### src/rtl/lfsr_step_ctrl.sv
// Sequencer for a Fibonacci LFSR: turns seed/step pulses or an auto tick into load/step strobes, checks lock-up, measures period.
// Pulse events act 3 edges after first sample; events during a step are held pending, so at most one step per 3 cycles.
module lfsr_step_ctrl #(
  parameter int WIDTH = 8,
  parameter int COUNT = 50000000
) (
  input  logic             clk,
  input  logic             reset,
  input  logic [WIDTH-1:0] seed,
  input  logic             seed_pulse,
  input  logic             lfsr_pulse,
  input  logic             auto_en,
  input  logic [WIDTH-1:0] lfsr_q,
  output logic             lfsr_load,
  output logic [WIDTH-1:0] lfsr_seed,
  output logic             lfsr_step,
  output logic             ready,
  output logic [WIDTH:0]   step_count,
  output logic [WIDTH:0]   period,
  output logic             period_done,
  output logic             error
);

  localparam int              PW        = (COUNT > 1) ? $clog2(COUNT) : 1;
  localparam logic [PW-1:0]   PRESC_MAX = PW'(COUNT - 1);
  localparam logic [WIDTH:0]  SC_LIMIT  = {1'b1, {WIDTH{1'b0}}};

  typedef enum logic [2:0] {
    S_EMPTY, S_LOAD, S_READY, S_STEP, S_CHECK, S_ERROR
  } state_e;

  state_e           state_q, state_d;
  logic             seed_s1_q, seed_s2_q, seed_s3_q;
  logic             step_s1_q, step_s2_q, step_s3_q;
  logic             seed_pend_q, seed_pend_d;
  logic             step_pend_q, step_pend_d;
  logic [PW-1:0]    presc_q, presc_d;
  logic [WIDTH-1:0] lfsr_seed_q, lfsr_seed_d;
  logic [WIDTH:0]   step_count_q, step_count_d;
  logic [WIDTH:0]   period_q, period_d;
  logic             error_q, error_d;
  logic             period_done_q, period_done_d;
  logic             load_q, step_q, ready_q;
  logic             seed_evt, step_evt, tick, seed_now, step_now;
  logic [WIDTH:0]   sc_inc;

  assign seed_evt = seed_s2_q & ~seed_s3_q;
  assign step_evt = step_s2_q & ~step_s3_q;
  assign tick     = auto_en && (presc_q == PRESC_MAX);
  assign seed_now = seed_pend_q | seed_evt;
  assign step_now = step_pend_q | step_evt | tick;
  assign sc_inc   = step_count_q + 1'b1;

  always_comb begin
    state_d       = state_q;
    seed_pend_d   = seed_now;
    step_pend_d   = step_now;
    presc_d       = (!auto_en || tick) ? '0 : presc_q + 1'b1;
    lfsr_seed_d   = lfsr_seed_q;
    step_count_d  = step_count_q;
    period_d      = period_q;
    error_d       = error_q;
    period_done_d = 1'b0;
    case (state_q)
      S_EMPTY, S_READY, S_ERROR: begin
        // Steps are only honoured in READY; a seed event always wins and drops any pending step.
        step_pend_d = 1'b0;
        if (seed_now) begin
          seed_pend_d = 1'b0;
          if (seed != '0) begin
            state_d      = S_LOAD;
            lfsr_seed_d  = seed;
            step_count_d = '0;
            error_d      = 1'b0;
          end else begin
            state_d = S_ERROR;
            error_d = 1'b1;
          end
        end else if (step_now && state_q == S_READY) begin
          state_d = S_STEP;
        end
      end
      S_LOAD:  state_d = S_READY;
      S_STEP:  state_d = S_CHECK;
      S_CHECK: begin
        if (lfsr_q == '0) begin
          error_d = 1'b1;
          state_d = S_ERROR;
        end else if (lfsr_q == lfsr_seed_q) begin
          period_d      = sc_inc;
          period_done_d = 1'b1;
          step_count_d  = '0;
          state_d       = S_READY;
        end else begin
          step_count_d = sc_inc;
          if (sc_inc == SC_LIMIT) begin
            error_d = 1'b1;
            state_d = S_ERROR;
          end else begin
            state_d = S_READY;
          end
        end
      end
      default: state_d = S_EMPTY;
    endcase
  end

  always_ff @(posedge clk or negedge reset) begin
    if (!reset) begin
      state_q       <= S_EMPTY;
      seed_s1_q     <= 1'b0;
      seed_s2_q     <= 1'b0;
      seed_s3_q     <= 1'b0;
      step_s1_q     <= 1'b0;
      step_s2_q     <= 1'b0;
      step_s3_q     <= 1'b0;
      seed_pend_q   <= 1'b0;
      step_pend_q   <= 1'b0;
      presc_q       <= '0;
      lfsr_seed_q   <= '0;
      step_count_q  <= '0;
      period_q      <= '0;
      error_q       <= 1'b0;
      period_done_q <= 1'b0;
      load_q        <= 1'b0;
      step_q        <= 1'b0;
      ready_q       <= 1'b0;
    end else begin
      state_q       <= state_d;
      seed_s1_q     <= seed_pulse;
      seed_s2_q     <= seed_s1_q;
      seed_s3_q     <= seed_s2_q;
      step_s1_q     <= lfsr_pulse;
      step_s2_q     <= step_s1_q;
      step_s3_q     <= step_s2_q;
      seed_pend_q   <= seed_pend_d;
      step_pend_q   <= step_pend_d;
      presc_q       <= presc_d;
      lfsr_seed_q   <= lfsr_seed_d;
      step_count_q  <= step_count_d;
      period_q      <= period_d;
      error_q       <= error_d;
      period_done_q <= period_done_d;
      load_q        <= (state_d == S_LOAD);
      step_q        <= (state_d == S_STEP);
      ready_q       <= (state_d == S_READY);
    end
  end

  assign lfsr_load   = load_q;
  assign lfsr_seed   = lfsr_seed_q;
  assign lfsr_step   = step_q;
  assign ready       = ready_q;
  assign step_count  = step_count_q;
  assign period      = period_q;
  assign period_done = period_done_q;
  assign error       = error_q;

endmodule

### config.mk
export PLATFORM = ihp-sg13g2
export DESIGN_NAME = lfsr_step_ctrl
export DESIGN_NICKNAME = d
export VERILOG_FILES = /design/src/rtl/lfsr_step_ctrl.sv
export SDC_FILE = /design/constraint.sdc
export NUM_CORES = 1
export LEC_CHECK = 0
export BUFFER_PORTS_ARGS = -buffer_cell sg13g2_buf_4
export CORE_UTILIZATION = 45
export DETAILED_ROUTE_END_ITERATION = 8
export GPL_TIMING_DRIVEN = 0
export PLACE_DENSITY = 0.63
export SYNTH_ARGS = -nofsm -noshare
export SYNTH_HDL_FRONTEND = slang
export SYNTH_SLANG_ARGS = --single-unit
export TNS_END_PERCENT = 100
### constraint.sdc
create_clock -name clk -period 1.6 [get_ports clk]
set_input_delay 0.16 -clock clk [delete_from_list [all_inputs] [get_ports clk]]
set_output_delay 0.16 -clock clk [all_outputs]
set_load 0.01 [all_outputs]
# Word-level counts from Yosys, hierarchy flattened
# Cells that the tools add are included.
# W data, S select, Z words.
dict set report word_totals {
  wordCells 81
  regBits 68
  input_bits 21
  output_inout_bits 31
}
dict set report op_classes {
  n_bitwise 8
  reduce_logical 13
  muxes 24
  eq_ne 16
  addsub 2
}
# op count
set op_table {}
lappend op_table {{$mux W9} 4}
lappend op_table {{$add A26 B1 Y26 const B} 1}
lappend op_table {{$eq A26 B26 Y1 const B} 1}
lappend op_table {{$mux W26} 1}
lappend op_table {{$mux W3} 6}
lappend op_table {{$pmux W9 S2} 1}
lappend op_table {{$eq A3 B2 Y1 const B} 4}
lappend op_table {{$pmux W3 S4} 1}
lappend op_table {{$mux W1} 10}
lappend op_table {{$add A9 B1 Y9 const B} 1}
lappend op_table {{$eq A9 B9 Y1 const B} 1}
lappend op_table {{$eq A8 B8 Y1} 1}
lappend op_table {{$logic_not A8 Y1} 1}
lappend op_table {{$reduce_and A4 Y1} 2}
lappend op_table {{$reduce_bool A8 Y1} 1}
lappend op_table {{$eq A3 B1 Y1 const B} 2}
lappend op_table {{$eq A3 B3 Y1 const B} 2}
lappend op_table {{$ne A2 B2 Y1 const B} 3}
lappend op_table {{$ne A3 B3 Y1 const B} 2}
lappend op_table {{$reduce_and A3 Y1} 2}
lappend op_table {{$logic_not A3 Y1} 1}
lappend op_table {{$not A1 Y1} 3}
lappend op_table {{$or A1 B1 Y1} 3}
lappend op_table {{$reduce_or A3 Y1} 1}
lappend op_table {{other kinds (6)} 8}

# Logic depth before layout (Yosys ltp)
dict set report depth {
  depth_word 9
  depth_mapped 7
  ltp_nobuf 5
}

# Worst setup path after synthesis
# No wires, ideal clock.
dict set report synth_path {
  path_type {reg2reg}
  startpoint {reg presc_q[0]}
  endpoint {reg presc_q[19]}
  setup_slack_ps 406
  stages_incl_launch_ff 7
  path_buffers 1
  required_ps 1480
  setup_time_ps 120
  arrival_ps 1074
  cell_sequence {dfrbpq_1 nand4_1 buf_4 nor4_2 nand4_1 xor2_1 nor2_2}
}
dict set report synth_between {
  elab_chain_len 4
}
# element line_no
set synth_rtl {}
lappend synth_rtl {{start: declaration} 37} ;# logic [PW-1:0] presc_q, presc_d;
lappend synth_rtl {{start signal: assignment} 138} ;# presc_q <= presc_d;
lappend synth_rtl {{parallel branches: the longest is 3 deep, another holds $add A26 B1 Y26} n/a}
lappend synth_rtl {{$mux W26 (*)} 58} ;# presc_d = (!auto_en || tick) ? '0 : presc_q + 1'b1;
lappend synth_rtl {{named net presc_d[19]} 37}
# Mark *: on every way through the listed nets, which the timed path passes.
# A chain may end at the register's enable or synchronous reset.

# Final worst setup path
dict set report layout_path {
  startpoint {reg step_count_q[0] (netlist: step_count[0])}
  endpoint {reg step_q (netlist: lfsr_step)}
}
dict set report layout_between {
  elab_chain_len 7
}
# element line_no
set layout_rtl {}
lappend layout_rtl {{start: declaration} 39} ;# logic [WIDTH:0] step_count_q, step_count_d;
lappend layout_rtl {{start signal: assignment} 140} ;# step_count_q <= step_count_d;
lappend layout_rtl {{$add A9 B1 Y9} 52} ;# assign sc_inc = step_count_q + 1'b1;
lappend layout_rtl {{$eq A9 B9 Y1} 96} ;# if (sc_inc == SC_LIMIT) begin
lappend layout_rtl {{$mux W3} 96}
lappend layout_rtl {{$mux W3} 89} ;# end else if (lfsr_q == lfsr_seed_q) begin
lappend layout_rtl {{$mux W3} 86} ;# if (lfsr_q == '0) begin
lappend layout_rtl {{$pmux W3 S4} 64} ;# case (state_q)
lappend layout_rtl {{$eq A3 B2 Y1} 145} ;# step_q <= (state_d == S_STEP);
lappend layout_rtl {{end signal: assignment} 145}
lappend layout_rtl {{end: declaration} 43} ;# logic load_q, step_q, ready_q;
# No other way between the ends.

==> out/metrics.cfg <==
[worst_hold_path]
hp-class=input pin to register

[drt]
num_vias=2601
wl_um=10600
dr_wl_metal4_um=194
wl_metal2_um=5650
wl_metal3_um=4720
ant_nets=0
drt_iter0_markers=216
firstDrtPassIters=4
post_drt_via_cell_ratio=5.94
wl_per_cell_um=24.1
route.detailed.drc=0

[clock_network]
numCtsBuffers=17
clockRootBuffer=buf_4
clk_path_buf_depth=2
htreeDepth=4
clk_pin_slew_worst_paths_ns=0.03
cts_tree=built
cts.sinks=68
clock_latency_ns=0.34

[final_layout]
syn_to_final_growth_pct=25.2
layout_commonest_cell=dfrbpq_1
multi_input_area_sq_um=2520
final_cell_mix=68 x dfrbpq_1, 53 x buf_4, 29 x nor2_1
ff_latch_area_sq_um=3330
fin_cells=438
nNetsFinal=449
drive_gt1_frac=0.199
num_antenna_cells=0
fillCellCount=681

[synth]
synth-seq-cells=68
syn_area_per_cell_sq_um=18.6
syn_inst=326
ys_seq_area_frac=0.550
yosysWarnings=1
ys_types=30
synthesis.area_sq_um=6060
synth_top_flop_cell=dfrbpq_1
synthesis.nets=347

[timing]
hold_viol=0
drv_slew=0
period_share=0.935
worst_slack_ns=0.104
fin_crit_ns=1.50
fin_worst_skew_ns=0.00443
rsz0062_at_grt=no
tightest_slew_ns=0.317
setup_viol=0
setup-tns-final_ns=0
slew_headroom=0.874
hold_ws_ns=0.0187
max_clock_freq_ghz=0.669
drv_fanout=1

[setup_path]
crit_family=buffers and inverters
endpoint_kind=register
critPathKind=register to register
crit_slowest_cell=dfrbpq_1
worstPathArrival_ns=1.70
path_cells=buf_2 -> buf_1 -> and4_1 -> buf_1 -> nand3_1 -> a21o_1 -> a21o_1 -> a21oi_1
slowest_delay_ns=0.20
start_kind=register
path_max_fanout=8
path_buf_inv=3
crit_required_ns=1.80

[power]
leakage_nw=398
netSwitchingFraction=0.206
power_density_nw_per_um2=628
combPwrFrac=0.169
power.switching_uw=982
p_int_mw=3.79
power.share.clock=0.268
max-vdd-ir-drop_uv=9190
power_frac_seq=0.563

[global_route]
grt_pass1_wl_um=16700
grt_max_degree=17
grt-ovfl-total=0
grt.total_usage=0.0665
antenna_found_initial=0
grt_pass1_vias=2611

[place]
place.gp.congestion=0.451
place_ws_ns=0.000182
place_inst=399
port_buffers=51
hpwlAfterDp_um=7940

[outcome]
outcome=finished, violations left
violations=max-fanout violations

[floorplanning]
num_rows=30
io_pins=52
n_tap_cell=0
core-area_sq_um=13100
die_w_um=151
design.die.area_sq_um=22800
start_util=0.462
die_h_um=151

[run]
maxCapViolations=0

==> registers in the layout, summed over array words and instances (netlist names) <==
signal / cells
state_q: 3
step_s2_q: 1
step_count: 9
period: 9
period_done: 1
error: 1
seed_s2_q: 1
presc_q: 26
seed_s1_q: 1
step_s3_q: 1
seed_s3_q: 1
step_pend_q: 1
step_s1_q: 1
seed_pend_q: 1
lfsr_step: 1
ready: 1
lfsr_seed: 8
lfsr_load: 1
==> power by group through the flow <==
| stage | sequential [mW] | clock, mW | combinational, mW |
|---|---|---|---|
| 2_1_floorplan | 2.72 | 0 | 0.400 |
| 3_3_place_gp | 2.72 | 0 | 0.743 |
| 3_5_place_dp | 2.71 | 0 | 0.797 |
| 4_1_cts | 2.69 | 1.30 | 0.808 |
| 5_1_grt | 2.70 | 1.39 | 0.887 |
| 6_report | 2.68 | 1.28 | 0.805 |
==> per-layer routing <==
layer	share of wire	GRT usage	vias up
Metal3	0.45	0.102	42
Metal4	0.018	0	2
Metal5	0.0011	0	-
Metal2	0.53	0.172	1165
Metal1	-	-	1392
==> metrics by stage <==
step | cell area [sq um] | util | power [mW]
4_1_cts | 7480 | 0.570 | 4.80
5_1_grt | 7590 | 0.578 | 4.98
3_5_place_dp | 6960 | 0.531 | 3.51
6_report | 7590 | 0.578 | 4.77
3_3_place_gp | 6800 | 0.519 | 3.46
2_1_floorplan | 6060 | - | 3.12
==> cell usage after synthesis (4+ instances only) <==
cell type | n | area, sq um
and2_1 | 8 | 72.6
nor4_1 | 9 | 98.0
nor3_1 | 8 | 72.6
o21ai_1 | 13 | 118
buf_2 | 5 | 45.4
nand2b_1 | 7 | 63.5
nand2_1 | 24 | 174
nor2_2 | 4 | 43.5
dfrbpq_1 | 68 | 3330
xor2_1 | 26 | 377
nand4_1 | 15 | 163
nor2b_1 | 5 | 45.4
a21oi_1 | 13 | 118
inv_1 | 16 | 87.1
nand3_1 | 13 | 118
mux2_1 | 17 | 308
a22oi_1 | 6 | 65.1
buf_1 | 4 | 29.0
nor2_1 | 30 | 218
xnor2_1 | 15 | 218
==> timing repair <==
action,4_1_cts,5_1_grt
hold endpoints to repair,5,6
resized for setup,0,4
endpoints found under the setup margin,8,16
hold buffers,3,6
setup buffers,1,0
pin swaps,1,1
==> worst reg2reg max path: stages (launching register included) <==
cell and delay (ns):
dfrbpq_1 0.20, buf_2 0.10, buf_1 0.18, and4_1 0.19, buf_1 0.15, nand3_1 0.12, a21o_1 0.17, a21o_1 0.16
a21oi_1 0.10
==> cell type report <==
type,count,area share
inverter,16,0.0115
clock inverter,12,0.00861
timing repair buffer,83,0.139
sequential,68,0.439
buffer,12,0.0179
multi-input combinational,230,0.332
clock buffer,17,0.0516
==> final timing paths <==
check	start	to	slack (ns)	depth (start not counted)
hold reg to reg	step_s1_q	step_s2_q	0.19	0
hold / removal	seed[4]	lfsr_seed[4]	0.02	2
setup / recovery	step_count[0]	lfsr_step	0.10	8
setup reg to reg	step_count[0]	lfsr_step	0.10	8
max in group asynchronous	reset	presc_q[18]	0.85	4
min in group asynchronous	reset	step_count[2]	0.37	3
==> cells by family (layout without fill, tap and decap cells) <==
family,after synthesis,in the layout,share of synthesized area
AOI/OAI and AO/OA,37,37,0.0607
muxes,17,17,0.0509
and+or+nand+nor,135,135,0.204
DFF,68,68,0.550
xor gates and xnor gates,41,41,0.0982
buffers and inverters,28,140,0.0368
No activity file was read; power rests on OpenSTA's default activity.
